**src/rtl/wheel_state_buffer_pkg.sv**
```systemverilog
`default_nettype none
// ============================================================================
// Module      : wheel_pkg
// Description : Shared geometry, types and helpers for the wheel state buffer.
//               Holds the FSM state encoding, node/velocity element and array
//               types, and the log2 helper used to size counters and the
//               centre-of-mass accumulator.
// Revision    : 1.0 - initial release
// ============================================================================
package wheel_pkg;

    // Wheel geometry (NUM_NODES must be a power of two, >= 2)
    localparam int NUM_NODES     = 4;
    localparam int POSITION_SIZE = 8;
    localparam int VELOCITY_SIZE = 6;

    // Ceiling log2; exact for the power-of-two node counts used here
    function automatic int log2(input int n);
        int r;
        r = 0;
        for (int i = 0; i < 31; i++) begin
            if ((1 << i) < n) begin
                r = i + 1;
            end
        end
        return r;
    endfunction

    localparam int c_NODE_IDX_W = log2(NUM_NODES);

    typedef enum logic [1:0] {
        ST_IDLE   = 2'd0,
        ST_RUN    = 2'd1,
        ST_COMMIT = 2'd2
    } state_t;

    typedef logic signed [POSITION_SIZE-1:0] pos_t;
    typedef logic signed [VELOCITY_SIZE-1:0] vel_t;

    // Index [0] holds x components, [1] holds y components
    typedef pos_t [1:0][NUM_NODES-1:0] node_arr_t;
    typedef vel_t [1:0][NUM_NODES-1:0] vel_arr_t;

endpackage
`default_nettype wire

```
**src/rtl/wheel_state_buffer_if.sv**
```systemverilog
`default_nettype none
// ============================================================================
// Module      : wheel_state_buffer_if
// Description : Bundle of the frame-control, streamed-beat and state/status
//               signals between the system side (master) and the wheel state
//               buffer (slave).
//   master drives : frame_tick_in, load_in, load_nodes, node/velocity beats,
//                   result_in
//   slave drives  : begin_out, nodes_out, velocities_out, com_x, com_y,
//                   done_out, busy_out, overrun_out, error_out
// Revision    : 1.0 - initial release
// ============================================================================
interface wheel_state_buffer_if;
    import wheel_pkg::*;

    logic      frame_tick_in;
    logic      load_in;
    node_arr_t load_nodes;
    pos_t      node_in_x;
    pos_t      node_in_y;
    logic      node_in_valid;
    vel_t      velocity_in_x;
    vel_t      velocity_in_y;
    logic      velocity_in_valid;
    logic      result_in;

    logic      begin_out;
    node_arr_t nodes_out;
    vel_arr_t  velocities_out;
    pos_t      com_x;
    pos_t      com_y;
    logic      done_out;
    logic      busy_out;
    logic      overrun_out;
    logic      error_out;

    modport master (
        output frame_tick_in, load_in, load_nodes,
        output node_in_x, node_in_y, node_in_valid,
        output velocity_in_x, velocity_in_y, velocity_in_valid,
        output result_in,
        input  begin_out, nodes_out, velocities_out, com_x, com_y,
        input  done_out, busy_out, overrun_out, error_out
    );

    modport slave (
        input  frame_tick_in, load_in, load_nodes,
        input  node_in_x, node_in_y, node_in_valid,
        input  velocity_in_x, velocity_in_y, velocity_in_valid,
        input  result_in,
        output begin_out, nodes_out, velocities_out, com_x, com_y,
        output done_out, busy_out, overrun_out, error_out
    );

endinterface
`default_nettype wire

```
**src/rtl/wheel_state_buffer_com.sv**
```systemverilog
`default_nettype none
// ============================================================================
// Module      : wheel_com
// Description : Combinational centre of mass of a node array. Each coordinate
//               is summed at full precision and divided by NUM_NODES with an
//               arithmetic shift (floor toward -inf, no rounding).
//   i_nodes : node array ([0]=x, [1]=y)
//   o_com_x : mean x coordinate
//   o_com_y : mean y coordinate
// Revision    : 1.0 - initial release
// ============================================================================
module wheel_com
    import wheel_pkg::*;
(
    input  node_arr_t i_nodes,
    output pos_t      o_com_x,
    output pos_t      o_com_y
);

    localparam int c_SUM_W = POSITION_SIZE + c_NODE_IDX_W;

    logic signed [c_SUM_W-1:0] w_sum_x;
    logic signed [c_SUM_W-1:0] w_sum_y;

    always_comb begin
        w_sum_x = '0;
        w_sum_y = '0;
        for (int i = 0; i < NUM_NODES; i++) begin
            w_sum_x = w_sum_x + {{c_NODE_IDX_W{i_nodes[0][i][POSITION_SIZE-1]}}, i_nodes[0][i]};
            w_sum_y = w_sum_y + {{c_NODE_IDX_W{i_nodes[1][i][POSITION_SIZE-1]}}, i_nodes[1][i]};
        end
    end

    // Dropping the low log2(NUM_NODES) bits of a two's-complement sum is the
    // arithmetic right shift; the mean always fits back into POSITION_SIZE.
    assign o_com_x = w_sum_x[c_SUM_W-1 -: POSITION_SIZE];
    assign o_com_y = w_sum_y[c_SUM_W-1 -: POSITION_SIZE];

endmodule
`default_nettype wire

```
**src/rtl/wheel_state_buffer.sv**
```systemverilog
`default_nettype none
// ============================================================================
// Module      : wheel_state_buffer
// Description : Closes the per-frame physics loop downstream of update_wheel.
//               Issues begin per frame tick, gathers streamed node/velocity
//               beats into a shadow buffer and commits them atomically to the
//               active state when update_wheel reports its result. Provides
//               the centre of mass of the active nodes plus sticky overrun and
//               error status.
//   clk_in  : system clock
//   rst_in  : asynchronous active-high reset
//   bus     : wheel_state_buffer_if.slave (control, beats, state, status)
// Revision    : 1.0 - initial release
// ============================================================================
module wheel_state_buffer
    import wheel_pkg::*;
#(
    parameter int TIMEOUT_CYCLES = 1024
) (
    input  logic                  clk_in,
    input  logic                  rst_in,
    wheel_state_buffer_if.slave   bus
);

    localparam int                    c_CNT_W        = c_NODE_IDX_W + 1;
    localparam int                    c_TIMER_W      = $clog2(TIMEOUT_CYCLES);
    localparam logic [c_CNT_W-1:0]    c_FULL         = c_CNT_W'(NUM_NODES);
    localparam logic [c_TIMER_W-1:0]  c_TIMEOUT_LAST = c_TIMER_W'(TIMEOUT_CYCLES - 1);

    state_t                r_state;
    state_t                w_state_next;

    logic [c_CNT_W-1:0]    r_node_cnt;
    logic [c_CNT_W-1:0]    r_vel_cnt;
    logic [c_TIMER_W-1:0]  r_timer;
    node_arr_t             r_shadow_nodes;
    vel_arr_t              r_shadow_vels;

    node_arr_t             r_nodes;
    vel_arr_t              r_vels;
    pos_t                  r_com_x;
    pos_t                  r_com_y;
    logic                  r_begin;
    logic                  r_done;
    logic                  r_overrun;
    logic                  r_error;

    logic                  w_idle;
    logic                  w_run;
    logic                  w_commit;
    logic                  w_load;
    logic                  w_start;
    logic                  w_node_take;
    logic                  w_node_drop;
    logic                  w_vel_take;
    logic                  w_vel_drop;
    logic [c_CNT_W-1:0]    w_node_cnt_nxt;
    logic [c_CNT_W-1:0]    w_vel_cnt_nxt;
    logic                  w_counts_ok;
    logic                  w_result_bad;
    logic                  w_timeout;
    node_arr_t             w_com_src;
    pos_t                  w_com_x;
    pos_t                  w_com_y;

    // ------------------------------------------------------------------------
    // Control decode
    // ------------------------------------------------------------------------
    assign w_idle   = (r_state == ST_IDLE);
    assign w_run    = (r_state == ST_RUN);
    assign w_commit = (r_state == ST_COMMIT);

    // Load wins over a same-cycle tick; that tick is silently dropped
    assign w_load  = w_idle && bus.load_in;
    assign w_start = w_idle && bus.frame_tick_in && !bus.load_in;

    assign w_node_take = w_run && bus.node_in_valid     && (r_node_cnt != c_FULL);
    assign w_node_drop = w_run && bus.node_in_valid     && (r_node_cnt == c_FULL);
    assign w_vel_take  = w_run && bus.velocity_in_valid && (r_vel_cnt  != c_FULL);
    assign w_vel_drop  = w_run && bus.velocity_in_valid && (r_vel_cnt  == c_FULL);

    // A beat arriving together with result_in still counts toward completion
    assign w_node_cnt_nxt = r_node_cnt + {{(c_CNT_W-1){1'b0}}, w_node_take};
    assign w_vel_cnt_nxt  = r_vel_cnt  + {{(c_CNT_W-1){1'b0}}, w_vel_take};
    assign w_counts_ok    = (w_node_cnt_nxt == c_FULL) && (w_vel_cnt_nxt == c_FULL);

    assign w_result_bad = w_run && bus.result_in && !w_counts_ok;
    assign w_timeout    = w_run && !bus.result_in && (r_timer == c_TIMEOUT_LAST);

    // ------------------------------------------------------------------------
    // FSM
    // ------------------------------------------------------------------------
    always_ff @(posedge clk_in or posedge rst_in) begin
        if (rst_in) begin
            r_state <= ST_IDLE;
        end else begin
            r_state <= w_state_next;
        end
    end

    always_comb begin
        w_state_next = r_state;
        case (r_state)
            ST_IDLE: begin
                if (w_start) begin
                    w_state_next = ST_RUN;
                end
            end
            ST_RUN: begin
                if (bus.result_in) begin
                    w_state_next = w_counts_ok ? ST_COMMIT : ST_IDLE;
                end else if (w_timeout) begin
                    w_state_next = ST_IDLE;
                end
            end
            ST_COMMIT: begin
                w_state_next = ST_IDLE;
            end
            default: begin
                w_state_next = ST_IDLE;
            end
        endcase
    end

    // ------------------------------------------------------------------------
    // Centre of mass, computed on whichever array is about to become active
    // ------------------------------------------------------------------------
    assign w_com_src = w_commit ? r_shadow_nodes : bus.load_nodes;

    wheel_com u_com (
        .i_nodes (w_com_src),
        .o_com_x (w_com_x),
        .o_com_y (w_com_y)
    );

    // ------------------------------------------------------------------------
    // Shadow capture: counters, timer and shadow arrays
    // ------------------------------------------------------------------------
    always_ff @(posedge clk_in or posedge rst_in) begin
        if (rst_in) begin
            r_node_cnt     <= '0;
            r_vel_cnt      <= '0;
            r_timer        <= '0;
            r_shadow_nodes <= '0;
            r_shadow_vels  <= '0;
        end else if (w_start) begin
            r_node_cnt     <= '0;
            r_vel_cnt      <= '0;
            r_timer        <= '0;
            r_shadow_nodes <= '0;
            r_shadow_vels  <= '0;
        end else if (w_run) begin
            r_timer    <= r_timer + 1'b1;
            r_node_cnt <= w_node_cnt_nxt;
            r_vel_cnt  <= w_vel_cnt_nxt;
            if (w_node_take) begin
                r_shadow_nodes[0][r_node_cnt[c_NODE_IDX_W-1:0]] <= bus.node_in_x;
                r_shadow_nodes[1][r_node_cnt[c_NODE_IDX_W-1:0]] <= bus.node_in_y;
            end
            if (w_vel_take) begin
                r_shadow_vels[0][r_vel_cnt[c_NODE_IDX_W-1:0]] <= bus.velocity_in_x;
                r_shadow_vels[1][r_vel_cnt[c_NODE_IDX_W-1:0]] <= bus.velocity_in_y;
            end
            // An incomplete frame is thrown away rather than left half-written
            if (w_result_bad) begin
                r_shadow_nodes <= '0;
                r_shadow_vels  <= '0;
            end
        end
    end

    // ------------------------------------------------------------------------
    // Active state, pulses and sticky status
    // ------------------------------------------------------------------------
    always_ff @(posedge clk_in or posedge rst_in) begin
        if (rst_in) begin
            r_nodes   <= '0;
            r_vels    <= '0;
            r_com_x   <= '0;
            r_com_y   <= '0;
            r_begin   <= 1'b0;
            r_done    <= 1'b0;
            r_overrun <= 1'b0;
            r_error   <= 1'b0;
        end else begin
            r_begin <= w_start;
            r_done  <= w_load || w_commit;

            if (w_load) begin
                r_nodes <= bus.load_nodes;
                r_vels  <= '0;
                r_com_x <= w_com_x;
                r_com_y <= w_com_y;
            end else if (w_commit) begin
                r_nodes <= r_shadow_nodes;
                r_vels  <= r_shadow_vels;
                r_com_x <= w_com_x;
                r_com_y <= w_com_y;
            end

            if (bus.frame_tick_in && !w_idle) begin
                r_overrun <= 1'b1;
            end
            if (w_node_drop || w_vel_drop || w_result_bad || w_timeout) begin
                r_error <= 1'b1;
            end
        end
    end

    assign bus.begin_out      = r_begin;
    assign bus.nodes_out      = r_nodes;
    assign bus.velocities_out = r_vels;
    assign bus.com_x          = r_com_x;
    assign bus.com_y          = r_com_y;
    assign bus.done_out       = r_done;
    assign bus.busy_out       = !w_idle;
    assign bus.overrun_out    = r_overrun;
    assign bus.error_out      = r_error;

endmodule
`default_nettype wire
```
**src/flat_wrapper.sv**
```systemverilog
// flat-port wrapper written by rule: the top's interface ports become plain ports
module wheel_state_buffer_flat import wheel_pkg::*;
#(
    parameter int TIMEOUT_CYCLES = 1024
)
  (clk_in, rst_in, bus_frame_tick_in, bus_load_in, bus_load_nodes, bus_node_in_x, bus_node_in_y, bus_node_in_valid, bus_velocity_in_x, bus_velocity_in_y, bus_velocity_in_valid, bus_result_in, bus_begin_out, bus_nodes_out, bus_velocities_out, bus_com_x, bus_com_y, bus_done_out, bus_busy_out, bus_overrun_out, bus_error_out);
  wheel_state_buffer_if bus_i ();
  input  logic clk_in;
  input  logic rst_in;
  input wire logic [$bits(bus_i.frame_tick_in)-1:0] bus_frame_tick_in;
  input wire logic [$bits(bus_i.load_in)-1:0] bus_load_in;
  input wire logic [$bits(bus_i.load_nodes)-1:0] bus_load_nodes;
  input wire logic [$bits(bus_i.node_in_x)-1:0] bus_node_in_x;
  input wire logic [$bits(bus_i.node_in_y)-1:0] bus_node_in_y;
  input wire logic [$bits(bus_i.node_in_valid)-1:0] bus_node_in_valid;
  input wire logic [$bits(bus_i.velocity_in_x)-1:0] bus_velocity_in_x;
  input wire logic [$bits(bus_i.velocity_in_y)-1:0] bus_velocity_in_y;
  input wire logic [$bits(bus_i.velocity_in_valid)-1:0] bus_velocity_in_valid;
  input wire logic [$bits(bus_i.result_in)-1:0] bus_result_in;
  output wire logic [$bits(bus_i.begin_out)-1:0] bus_begin_out;
  output wire logic [$bits(bus_i.nodes_out)-1:0] bus_nodes_out;
  output wire logic [$bits(bus_i.velocities_out)-1:0] bus_velocities_out;
  output wire logic [$bits(bus_i.com_x)-1:0] bus_com_x;
  output wire logic [$bits(bus_i.com_y)-1:0] bus_com_y;
  output wire logic [$bits(bus_i.done_out)-1:0] bus_done_out;
  output wire logic [$bits(bus_i.busy_out)-1:0] bus_busy_out;
  output wire logic [$bits(bus_i.overrun_out)-1:0] bus_overrun_out;
  output wire logic [$bits(bus_i.error_out)-1:0] bus_error_out;
  assign bus_i.frame_tick_in = bus_frame_tick_in;
  assign bus_i.load_in = bus_load_in;
  assign bus_i.load_nodes = bus_load_nodes;
  assign bus_i.node_in_x = bus_node_in_x;
  assign bus_i.node_in_y = bus_node_in_y;
  assign bus_i.node_in_valid = bus_node_in_valid;
  assign bus_i.velocity_in_x = bus_velocity_in_x;
  assign bus_i.velocity_in_y = bus_velocity_in_y;
  assign bus_i.velocity_in_valid = bus_velocity_in_valid;
  assign bus_i.result_in = bus_result_in;
  assign bus_begin_out = bus_i.begin_out;
  assign bus_nodes_out = bus_i.nodes_out;
  assign bus_velocities_out = bus_i.velocities_out;
  assign bus_com_x = bus_i.com_x;
  assign bus_com_y = bus_i.com_y;
  assign bus_done_out = bus_i.done_out;
  assign bus_busy_out = bus_i.busy_out;
  assign bus_overrun_out = bus_i.overrun_out;
  assign bus_error_out = bus_i.error_out;
  wheel_state_buffer #(.TIMEOUT_CYCLES(TIMEOUT_CYCLES)) u_core (.clk_in(clk_in), .rst_in(rst_in), .bus(bus_i));
endmodule
```
**config.mk**
```make
export PLATFORM = ihp-sg13g2
export DESIGN_NAME = wheel_state_buffer_flat
export DESIGN_NICKNAME = d
export VERILOG_FILES = /design/src/rtl/wheel_state_buffer_pkg.sv /design/src/rtl/wheel_state_buffer_if.sv /design/src/rtl/wheel_state_buffer_com.sv /design/src/rtl/wheel_state_buffer.sv /design/src/flat_wrapper.sv
export SDC_FILE = /design/constraint.sdc
export NUM_CORES = 1
export LEC_CHECK = 0
export BUFFER_PORTS_ARGS = -buffer_cell sg13g2_buf_2
export CAP_MARGIN = 5
export CELL_PAD_IN_SITES_DETAIL_PLACEMENT = 1
export CELL_PAD_IN_SITES_GLOBAL_PLACEMENT = 1
export CORE_ASPECT_RATIO = 0.7
export CORE_MARGIN = 20
export CORE_UTILIZATION = 25
export CTS_BUF_LIST = sg13g2_buf_4
export CTS_CLUSTER_SIZE = 6
export DETAILED_ROUTE_END_ITERATION = 8
export GPL_TIMING_DRIVEN = 0
export PLACE_DENSITY_LB_ADDON = 0.1
export SYNTH_ARGS = -nofsm -noshare
export SYNTH_HDL_FRONTEND = slang
export SYNTH_SLANG_ARGS = --single-unit
```
**constraint.sdc**
```tcl
create_clock -name clk_in -period 8.2 [get_ports clk_in]
set_input_delay 1.64 -clock clk_in [delete_from_list [all_inputs] [get_ports clk_in]]
set_output_delay 1.64 -clock clk_in [all_outputs]
set_load 0.1 [all_outputs]
```
# Yosys cells after proc, flatten, opt, wreduce, memory -nomap -nowiden
# Cells that the tools add are included.
# W data, S select, Z words.
# word_totals
reg_bits	262
latch_bits	0
mem_bits_rw	0
elab_cells	135
input_bits	99
romBits	0
out_inout_bits	133
memories	0
# classes
add_sub_neg	9
multipliers	0
n_div	0
n_reduce_logical	33
shifts	0
mux	36
bitwise_logic	0
eq_ne	11
order_cmp	4
# op_table
operator	count
$mux W64	7
$mux W48	6
$bwmux W32	2
$bwmux W24	2
$mux W8	5
$add A10 B10 Y10	2
$add A9 B8 Y10	2
$mux W10	2
$add A8 B8 Y9	2
$logic_and A1 B1 Y1	17
$demux W8 S2	1
$demux W6 S2	1
$eq A3 B3 Y1 const B	4
$mux W3	4
$add A10 B1 Y10 const B	1
$eq A10 B10 Y1 const B	1
$ne A3 B3 Y1 const B	3
$mux W2	4
$add A3 B1 Y3	2
$lt A2 B3 Y1 const B	2
$mux W6	1
$reduce_and A2 Y1	3
$reduce_bool A3 Y1	2
$ge A2 B1 Y1 const B	2
other kinds (8)	15

# Longest topological paths before layout
# Gate-level depths: netlist of run 1.
# logic_depth
ltp_word	11
ltp_mapped	15
mapped_depth_nobuf	11

# Modules after synthesis
# From an unflattened synthesis of run 1, not the netlist that was laid out.
# hier_totals
cells_unflattened	1655
area_unflattened_um2	26615.2
# modules_own_cells
module	n_inst	cells_each	area_per_inst_um2
wheel_state_buffer	1	1321	23188.0
wheel_com	1	334	3427.2

# Least setup slack after synthesis of run 1
# No wires, ideal clock.
# synth_path
path_kind	input port to flip-flop
from	input bus_load_nodes[58]
to	register u_core.r_com_y[5] (netlist: u_core.bus.com_y[5])
path_stages	12
t_arrival_ps	3209
slack_ps	4865
required_ps	8074
n_path_buf	1
cell_sequence	buf_8 -> xor2_1 -> xnor2_1 -> mux2_1 -> or3_1 -> nand3_1 -> nand4_1 -> a221oi_1 -> and3_1 -> a221oi_1 -> and3_1 -> nor3_2
# synth_via
elab_chain_len	4
# synth_lines
item	line	source
start: declaration	flat_wrapper.sv:12	input wire logic [$bits(bus_i.load_nodes)-1:0] bus_load_nodes;
$mux W64 (*)	wheel_state_buffer.sv:128	assign w_com_src = w_commit ? r_shadow_nodes : bus.load_nodes;
$add A10 B10 Y10 (*)	wheel_state_buffer_com.sv:30	w_sum_y = w_sum_y + {{c_NODE_IDX_W{i_nodes[1][i][POSITION_SIZE-1]}}, i_nodes[1][i]};
$mux W8	wheel_state_buffer.sv:194	end else if (w_commit) begin
$mux W8 (*)	wheel_state_buffer.sv:189	if (w_load) begin
end signal: assignment	wheel_state_buffer.sv:193	r_com_y <= w_com_y;
end signal: assignment	wheel_state_buffer.sv:198	r_com_y <= w_com_y;
end: declaration	wheel_state_buffer.sv:42	pos_t r_com_y;
# Every way passes the cells marked *; elsewhere a longest branch is shown, timed or not. The select of a mux whose other input is x is not followed.
# A chain may end at the register's enable or synchronous reset.

# Worst setup path in the final report of run 1
# layout_path
from	register u_core.r_state[0]
to	register u_core.r_vels, in the netlist u_core.bus.velocities_out[41]
# layout_via
elab_chain_len	3
word_cells_on_any_way	5
# layout_lines
item	line	source
start: declaration	wheel_state_buffer.sv:30	state_t r_state;
start signal: assignment	wheel_state_buffer.sv:97	r_state <= w_state_next;
$logic_not A2 Y1	wheel_state_buffer.sv:69	assign w_idle = (r_state == ST_IDLE);
$logic_and A1 B1 Y1	wheel_state_buffer.sv:74	assign w_load = w_idle && bus.load_in;
$mux W48 / $reduce_bool A2 Y1 (equally long branches)	-	
end signal: assignment	wheel_state_buffer.sv:196	r_vels <= r_shadow_vels;
end: declaration	wheel_state_buffer.sv:40	vel_arr_t r_vels;
# Several ways; a longest one is shown, not always the timed one.

==> results.yml, run 1 <==
status:
  outcome: "finished, final reports clean"
timing:
  hold_violations: 0
  slew_violations: 0
  post-route-min-period_ps: 4062
  maxSlewHeadroom_pct: 58.18
  rsz0062_at_grt: "no"
  drv_fanout: 0
  finalClockSkew_ps: 28.37
  setup_viol: 0
  max_freq_ghz: 0.2462
  fin_crit_sh_pct: 49.54
  worst-slew-pin-transition_ps: 1049
power:
  vdd_ir_drop_max_uv: 3141
  switchingPower_uw: 1037
  p_leak_uw: 4.579
  p_clk_share_pct: 19.5
  power_frac_comb_pct: 24.4
  pwr-share-seq_pct: 56.1
  power.density_nw_per_um2: 113.8
  switching_share_pct: 29.81
  intPower_uw: 2437
  total_power_uw: 3478
drt:
  drt_first_iter_violations: 412
  first_pass_iters: 7
  vias: 12837
  postRouteAntennaNets: 0
  post-route-drc-count: 0
  viasPerCell: 6.160
  wl_per_cell_um: 42.87
  routed_wl_mm: 89.34
global_route:
  grt_overflow: 0
  grt_antenna_before_repair: 1
  grt_pass1_vias: 14168
  grt_max_degree: 9
  grt_first_pass_wirelength_mm: 124.5
  grt_usage_pct: 8.526
critical_path:
  critPathKind: "reg -> reg"
  start_kind: "flop"
  critPathRequiredTime_ps: 8530
  endpoint_kind: "flop"
  path_max_fanout: 8
  crit_arrival_ps: 4390
synth:
  yosys-top-cells-area: "dfrbpq_1 (48%), mux2_1 (9.4%), nand2_1 (7.7%)"
  syn_nets: 1744
  synth_ff_type: "dfrbpq_1"
  seq_area_frac_synth_pct: 48.38
  ys_types: 33
  ys_warn_count: 1
  synth_top_area_share_pct: 48.38
  synth_area_um2: 26530
  synth.largest_area_cell: "dfrbpq_1"
  synth_seq_cells: 262
  synthCells: 1645
  syn_area_per_cell_um2: 16.13
clocking:
  hold_buffers: 0
  cts_buffers: 60
  clk_latency_ps: 460
  clock_sinks: 262
  cts_max_level: 3
  postCtsSetupRepairBufs: 0
  clkTransAtPathRegs_ps: 50
  ctsResizeCount: 0
  tritoncts: "built"
  clk_path_buf_depth: 3
  root_buffer: "buf_4"
final_layout:
  diodes: 0
  postLayoutCoreUtil_pct: 29.29
  fin_nets: 2152
  layout_commonest_cell: "nand2_1"
  drive_above_1_share_pct: 15.40
  nFillCells: 7591
  final_cell_mix: "nand2_1 (282), dfrbpq_1 (262), buf_2 (231)"
  register_area_um2: 12840
  area_growth_pct: 15.19
  multi_input_area_um2: 12250
  fin_cells: 2084
floorplan:
  dieArea_um2: 134200
  start_util_pct: 25.42
  ios: 232
  fp.dieW_um: 429.3
  nWellTaps: 0
  dieHeight_um: 312.5
  core_area_um2: 104300
  rows: 71
run:
  drv_cap: 0
placement:
  hpwlAfterDp_mm: 72.48
  globalplace.congestion: 0.4866
  place_inst: 1991
  portBuffers: 223
worst_hold_path:
  hp-class: "reg -> reg"
==> routing by layer <==
| metal | vias up | part of all wire, % | wire length (µm) | GRT usage, % |
|---|---|---|---|---|
| Metal5 | - | 0.11 | 94 | 0 |
| Metal4 | 8 | 0.94 | 844 | 0.1401 |
| Metal3 | 93 | 49 | 43690 | 15.38 |
| Metal2 | 6109 | 50 | 44710 | 18.87 |
| Metal1 | 6627 | - | - | - |
==> synth_stat cells, types with 7 or more instances <==
library cell and n:
nand3_1 76, mux2_1 138, xnor2_1 83, inv_1 67, xor2_1 23, or3_1 8, nand4_1 9, and3_1 10
buf_1 107, a221oi_1 17, o21ai_1 125, and2_1 27, buf_8 9, nand2_1 282, nor3_1 31, nor2_1 92
nand2b_1 17, a21oi_1 180, a22oi_1 16, or2_1 25, dfrbpq_1 262, buf_2 8, nor2b_1 7, a21o_1 11
==> power groups by stage <==
stage | sequential (µW) | combinational [µW] | clock (µW)
3_3_place_gp | 2010 | 827 | 0
4_1_cts | 1950 | 861 | 686
3_5_place_dp | 1970 | 859 | 0
5_1_grt | 1960 | 913 | 746
6_report | 1950 | 848 | 680
2_1_floorplan | 2280 | 318 | 0
==> logic make-up (layout without fill, tap and decap cells) <==
| group | count (synthesis) | in the layout | synth area share, % |
|---|---|---|---|
| buffers and inverters | 192 | 631 | 5.431 |
| flip-flops | 262 | 262 | 48.38 |
| AO/OA/AOI/OAI | 349 | 349 | 12.54 |
| multiplexers | 138 | 138 | 9.439 |
| AND/OR/NAND/NOR | 598 | 598 | 18.41 |
| XOR/XNOR | 106 | 106 | 5.800 |
==> worst max-delay path: stages (launching register included) <==
cell	delay (ps)
dfrbpq_1	240
nand2b_1	110
buf_8	100
buf_8	80
buf_1	330
buf_8	190
buf_1	350
buf_4	250
buf_2	120
buf_1	300
buf_2	220
buf_1	300
buf_1	260
buf_1	410
buf_1	230
buf_1	240
nand3_1	130
o21ai_1	50
==> final cells by class <==
| class | instances | share of cell area (%) |
|---|---|---|
| Sequential cell | 262 | 42.00 |
| Inverter | 67 | 1.193 |
| Clock buffer | 65 | 3.088 |
| Buffer | 125 | 3.521 |
| Multi-Input combinational cell | 1191 | 40.10 |
| Timing Repair Buffer | 346 | 9.542 |
| Clock inverter | 28 | 0.5581 |
==> state kept, by name (all words and copies together) (netlist names) <==
name,flops
u_core.bus.nodes_out,64
u_core.r_shadow_nodes,64
u_core.bus.velocities_out,48
u_core.r_shadow_vels,48
u_core.r_timer,10
u_core.bus.com_x,8
u_core.bus.com_y,8
u_core.r_node_cnt,3
u_core.r_vel_cnt,3
u_core.r_state,2
u_core.bus.begin_out,1
u_core.bus.done_out,1
u_core.bus.error_out,1
u_core.bus.overrun_out,1
==> per-stage QoR <==
| step | hold slack (ps) | setup WS (ps) | setup TNS (ps) | instance area [µm²] |
|---|---|---|---|---|
| floorplan | 276.6 | 1927 | 0 | 26530 |
| global placement | 271.4 | -779.5 | -162650 | 28550 |
| detailed placement | 274.6 | 4015 | 0 | 29440 |
| CTS | 288.4 | 3996 | 0 | 30560 |
| global route | 305.1 | 3753 | 0 | 30560 |
| finish | 279.1 | 4138 | 0 | 30560 |
==> path summary, 6_finish.rpt <==
| kind | startpoint | end | slack, ps | cells past startpoint |
|---|---|---|---|---|
| worst max-delay path | u_core.r_state[0] | u_core.bus.velocities_out[41] | 4140 | 17 |
| worst min-delay path | u_core.r_shadow_vels[41] | u_core.bus.velocities_out[41] | 280 | 2 |
| worst max register to register | u_core.r_state[0] | u_core.bus.velocities_out[41] | 4140 | 17 |
| worst min register to register | u_core.r_shadow_vels[41] | u_core.bus.velocities_out[41] | 280 | 2 |
| max in group asynchronous | rst_in | u_core.bus.nodes_out[12] | 5630 | 6 |
| min in group asynchronous | rst_in | u_core.r_shadow_nodes[9] | 1820 | 4 |
No activity file was read; power rests on OpenSTA's default activity.
==> run 2: changes to the inputs <==
--- a/config.mk
+++ b/config.mk
@@ -5,6 +5,7 @@
 export SDC_FILE = /design/constraint.sdc
 export NUM_CORES = 1
 export LEC_CHECK = 0
+export ABC_AREA = 1
 export BUFFER_PORTS_ARGS = -buffer_cell sg13g2_buf_2
 export CAP_MARGIN = 5
 export CELL_PAD_IN_SITES_DETAIL_PLACEMENT = 1
==> constraint.sdc (replaced) <==
create_clock -name clk_in -period 3.6 [get_ports clk_in]
set_input_delay 0.72 -clock clk_in [delete_from_list [all_inputs] [get_ports clk_in]]
set_output_delay 0.72 -clock clk_in [all_outputs]
set_load 0.1 [all_outputs]
==> results.yml, run 2 <==
status:
  outcome: "finished, final reports clean"
floorplan:
  fp.dieW_um: 413.3
  dieArea_um2: 124500
  nWellTaps: 0
  rows: 68
  start_util_pct: 25.44
  dieHeight_um: 301.3
  ios: 232
  core_area_um2: 95870
synth:
  yosys-top-cells-count: "nand2_1 (351), o21ai_1 (338), dfrbpq_1 (262)"
  synth_seq_cells: 262
  synth_ff_type: "dfrbpq_1"
  yosys-top-cells-area: "dfrbpq_1 (53%), o21ai_1 (13%), nand2_1 (10%)"
  synth_area_um2: 24390
  ys_types: 29
  syn_area_per_cell_um2: 14.67
  syn_nets: 1761
  synthCells: 1662
  synth_top_area_share_pct: 52.63
  ys_warn_count: 1
  synth.largest_area_cell: "dfrbpq_1"
  synth.most_common_cell: "nand2_1"
  seq_area_frac_synth_pct: 52.63
worst_hold_path:
  holdPathStages: 1
  hp-class: "reg -> reg"
critical_path:
  slowest_delay_ps: 240
  crit_path_top_delay_cell: "dfrbpq_2"
  endpoint_kind: "flop"
  start_kind: "flop"
  path_max_fanout: 8
  critPathRequiredTime_ps: 3940
  crit_arrival_ps: 3700
  critPathKind: "reg -> reg"
  cp_common_cell: "nand2_2"
  ff2ff_path_depth: 30
drt:
  postRouteAntennaNets: 0
  drt_first_iter_violations: 481
  first_pass_iters: 4
  post-route-drc-count: 0
  routed_wl_mm: 83.51
  vias: 12234
  viasPerCell: 5.804
  wl_per_cell_um: 39.62
global_route:
  grt_overflow: 0
  grt_usage_pct: 8.632
  grt_first_pass_wirelength_mm: 116.4
  grt_max_degree: 9
  grt_pass1_vias: 13602
  grt_antenna_before_repair: 1
power:
  vdd_ir_drop_max_uv: 6046
  power.density_nw_per_um2: 277.5
  p_leak_uw: 4.147
clocking:
  clk_latency_ps: 470
  tritoncts: "built"
  cts_max_level: 3
  cts_buffers: 58
  clk_path_buf_depth: 3
  clkTransAtPathRegs_ps: 50
  root_buffer: "buf_4"
  clock_sinks: 262
timing:
  finalClockSkew_ps: 23.72
  max_freq_ghz: 0.2982
  holdWs_ps: 289.0
  slew_violations: 0
  hold_violations: 0
  rsz0062_at_grt: "no"
  drv_fanout: 0
  post-route-min-period_ps: 3354
  setup_viol: 0
  worst-slew-pin-transition_ps: 448.4
  fin_crit_sh_pct: 93.16
  maxSlewHeadroom_pct: 82.12
  fin_setup_tns_ps: 0
final_layout:
  multi_input_area_um2: 9529
  nFillCells: 7100
  postLayoutCoreUtil_pct: 29.84
  area_growth_pct: 17.28
  diodes: 0
  final_cell_mix: "nand2_1 (348), o21ai_1 (338), dfrbpq_1 (261)"
  register_area_um2: 12840
  drive_above_1_share_pct: 17.65
  fin_nets: 2180
  layout_commonest_cell: "nand2_1"
run:
  drv_cap: 0
placement:
  hpwlAfterDp_mm: 68.73
  portBuffers: 231
  globalplace.congestion: 0.4932
-- run 2: cell types whose count changed in the layout (fill, tap and decap cells not counted), sizes merged, moves of 33 or more --
cell / delta
xnor2: -56
inv: +164
mux2: -138
nand2: +88
o21ai: +213
a21oi: -125
buf: -39
nor2: +37
nand3: -33
-- run 2: through the flow --
step           power, µW  setup WS (ps)  instance area [µm²]  std cells
2_1_floorplan       5883          433.4                24390       1662
3_3_place_gp        6445          -1117                26490       1893
3_5_place_dp        6484          -1077                27360       2014
4_1_cts             7983          21.34                28530       2104
5_1_grt             8270          19.99                28600       2108
6_report            7937          246.4                28600       2108
-- run 2: timing repair --
item	4_1_cts	5_1_grt
cloned	0	0
hold buffers	0	0
resized for setup	19	13
endpoints found under the setup margin	107	88
pin swaps	5	3
setup buffers	3	4
-- run 2: report_power, final --
| part | internal (µW) | switching (µW) |
|---|---|---|
| clock network | 681 | 827 |
| registers | 4370 | 117 |
| logic | 462 | 1470 |
-- run 2: logic make-up (layout without fill, tap and decap cells) --
logic type | count (synthesis) | after routing | synth area share (%)
compound gates | 424 | 424 | 16.27
xor+xnor | 57 | 57 | 3.392
buf+inv | 310 | 756 | 8.406
flops | 262 | 262 | 52.63
simple gates | 609 | 609 | 19.31
-- run 2: final timing paths --
path	startpoint	end	slack [ps]
worst max-delay path	u_core.r_state[0]	u_core.bus.com_x[7]	250
worst min-delay path	u_core.bus.overrun_out	u_core.bus.overrun_out	290
worst max register to register	u_core.r_state[0]	u_core.bus.com_x[7]	250
worst min register to register	u_core.bus.overrun_out	u_core.bus.overrun_out	290
max in group asynchronous	rst_in	u_core.bus.nodes_out[56]	1480
min in group asynchronous	rst_in	u_core.r_shadow_nodes[60]	950
-- run 2: layout make-up --
cell class	count	share of cell area, %
inverters	237	4.567
clock buffers	65	3.298
flip-flops and latches	262	44.88
multi-input cells	1090	33.31
clock inverters	22	0.4440
repair buffers	359	10.89
plain buffers	73	2.607
-- run 2: layer usage --
| metal | GRT usage [%] | part of all wire (%) | wire length [µm] | up-vias |
|---|---|---|---|---|
| Metal1 | - | - | - | 6340 |
| Metal2 | 19.31 | 50 | 41770 | 5825 |
| Metal3 | 15.55 | 49 | 41160 | 67 |
| Metal4 | 0 | 0.68 | 566 | 2 |
| Metal5 | 0 | 0.023 | 19 | - |
-- run 2: critical path: cells and delay by family, from the launching register on --
kind	cells	cell delay, ps
compound gates	1	70
xor+xnor	4	800
buf+inv	14	1510
flops	1	240
simple gates	11	630
==> run 3: changes to the inputs <==
--- a/config.mk
+++ b/config.mk
@@ -8,16 +8,13 @@
 export ABC_AREA = 1
 export BUFFER_PORTS_ARGS = -buffer_cell sg13g2_buf_2
 export CAP_MARGIN = 5
-export CELL_PAD_IN_SITES_DETAIL_PLACEMENT = 1
-export CELL_PAD_IN_SITES_GLOBAL_PLACEMENT = 1
-export CORE_ASPECT_RATIO = 0.7
+export CORE_ASPECT_RATIO = 1.25
 export CORE_MARGIN = 20
 export CORE_UTILIZATION = 25
 export CTS_BUF_LIST = sg13g2_buf_4
-export CTS_CLUSTER_SIZE = 6
+export CTS_CLUSTER_SIZE = 4
 export DETAILED_ROUTE_END_ITERATION = 8
 export GPL_TIMING_DRIVEN = 0
-export PLACE_DENSITY_LB_ADDON = 0.1
 export SYNTH_ARGS = -nofsm -noshare
 export SYNTH_HDL_FRONTEND = slang
 export SYNTH_SLANG_ARGS = --single-unit
==> results.yml, run 3 (synthesis gave the netlist of run 2 again) <==
status:
  outcome: "complete, but fails checks"
  violations: "fanout limit"
critical_path:
  ff2ff_path_depth: 30
  crit_path_top_delay_cell: "dfrbpq_2"
  critPathKind: "reg -> reg"
  startpoint: "u_core.r_state[0]"
  r2r_setup_slack_ps: 160
  path_max_fanout: 8
  start_kind: "flop"
  cp_common_cell: "buf_2"
  slowest_delay_ps: 230
  critPathRequiredTime_ps: 3930
  r2r-start: "u_core.r_state[0]"
  r2r-end: "u_core.bus.com_y[7]"
  endpoint_kind: "flop"
  crit_arrival_ps: 3770
clocking:
  cts_max_level: 4
  tritoncts: "built"
  cts_buffers: 84
  hold_buffers: 0
  clkTransAtPathRegs_ps: 40
  clk_latency_ps: 460
  root_buffer: "buf_4"
  clk_path_buf_depth: 3
  clock_sinks: 262
floorplan:
  start_util_pct: 25.42
  ios: 232
  dieArea_um2: 124300
  nWellTaps: 0
  core_area_um2: 95930
  dieHeight_um: 389.2
  rows: 91
  fp.dieW_um: 319.4
timing:
  finalClockSkew_ps: 26.60
  slew_violations: 0
  maxSlewHeadroom_pct: 86.22
  post-route-min-period_ps: 3443
  setup_viol: 0
  hold_violations: 0
  drv_fanout: 1
  fin_crit_sh_pct: 95.65
  max_freq_ghz: 0.2904
  worst-slew-pin-transition_ps: 345.4
drt:
  wl_per_cell_um: 35.22
  vias: 12879
  postRouteAntennaNets: 0
  drt_first_iter_violations: 721
  first_pass_iters: 5
  post-route-drc-count: 0
  routed_wl_mm: 74.66
  viasPerCell: 6.075
power:
  power_frac_comb_pct: 23.0
  intPower_uw: 5821
  power.density_nw_per_um2: 284.2
  switchingPower_uw: 2393
  pwr-share-seq_pct: 54.8
  switching_share_pct: 29.12
  total_power_uw: 8219
  p_leak_uw: 4.317
  p_clk_share_pct: 22.2
  vdd_ir_drop_max_uv: 6378
placement:
  place_inst: 2013
  hpwlAfterDp_mm: 61.16
  globalplace.congestion: 0.5512
  portBuffers: 231
run:
  drv_cap: 0
final_layout:
  register_area_um2: 12840
  fin_cells: 2120
  final_cell_mix: "nand2_1 (349), o21ai_1 (338), dfrbpq_1 (261)"
  drive_above_1_share_pct: 18.96
  nFillCells: 6453
  layout_commonest_cell: "nand2_1"
  diodes: 0
  fin_nets: 2204
  area_growth_pct: 18.58
  multi_input_area_um2: 9522
worst_hold_path:
  hp-start: "u_core.r_shadow_vels[16]"
  holdPathStages: 2
  hold_end: "u_core.bus.velocities_out[16]"
  hp-class: "reg -> reg"
global_route:
  grt_pass1_vias: 13118
  grt_antenna_before_repair: 0
  grt_max_degree: 17
  grt_overflow: 0
  grt_usage_pct: 7.688
  grt_first_pass_wirelength_mm: 105.3
-- run 3: metal layers --
metal | up-vias | track usage (%) | part of all wire, % | wire length, µm
Metal1 | 6390 | - | - | -
Metal2 | 6043 | 16.39 | 44 | 33170
Metal3 | 434 | 14.27 | 51 | 38170
Metal4 | 12 | 0.2441 | 4.2 | 3116
Metal5 | - | 0 | 0.29 | 213
-- run 3: worst max-delay path by stage --
| stage | slack [ps] | cells past startpoint | end |
|---|---|---|---|
| global placement | -710 | 2 | u_core.bus.nodes_out[36] |
| global route | -7 | 29 | u_core.bus.com_x[7] |
| detailed placement | -990 | 24 | u_core.bus.nodes_out[27] |
| floorplan | 430 | 1 | u_core.bus.begin_out |
| finish | 160 | 30 | u_core.bus.com_y[7] |
| CTS | 3 | 30 | u_core.bus.com_x[7] |
-- run 3: power groups by stage --
stage,sequential [µW],combinational (µW),clock (µW)
after floorplan,5220,659,0
after global placement,4570,1800,0
after detailed placement,4540,1880,0
after CTS,4500,1890,1810
after global routing,4530,2020,1960
final,4500,1890,1820
-- run 3: per-stage QoR --
stage | instance area [µm²] | worst slack [ps] | TNS [ps] | utilization, % | hold WS (ps)
2_1_floorplan | 24390 | 433.4 | 0 | - | 259.5
3_3_place_gp | 26490 | -706.0 | -135500 | 27.61 | 271.9
3_5_place_dp | 27360 | -994.0 | -60730 | 28.52 | 281.8
4_1_cts | 28840 | 2.686 | 0 | 30.07 | 274.1
5_1_grt | 28920 | -6.837 | -6.837 | 30.15 | 286.9
6_report | 28920 | 156.7 | 0 | 30.15 | 287.7
-- run 3: what timing repair did --
item | CTS | global route
endpoints found under the setup margin | 107 | 68
gates resized for setup | 21 | 10
endpoints found under the hold margin | 0 | 0
setup buffers | 1 | 5
pin swaps | 2 | 7
-- run 3: area by class of cell --
type	count	area share, %
flip-flops and latches	262	44.39
multi-input cells	1090	32.93
repair buffers	357	10.62
clock buffers	97	4.869
inverters	237	4.517
plain buffers	73	2.591
clock inverters	4	0.08783
-- run 3: critical path, delay by kind of cell (launching register included) --
kind | cells | cell delay, ps
buffers and inverters | 16 | 2040
XOR/XNOR | 2 | 370
AND/OR/NAND/NOR | 11 | 590
flip-flops | 1 | 230
AO/OA/AOI/OAI | 1 | 80
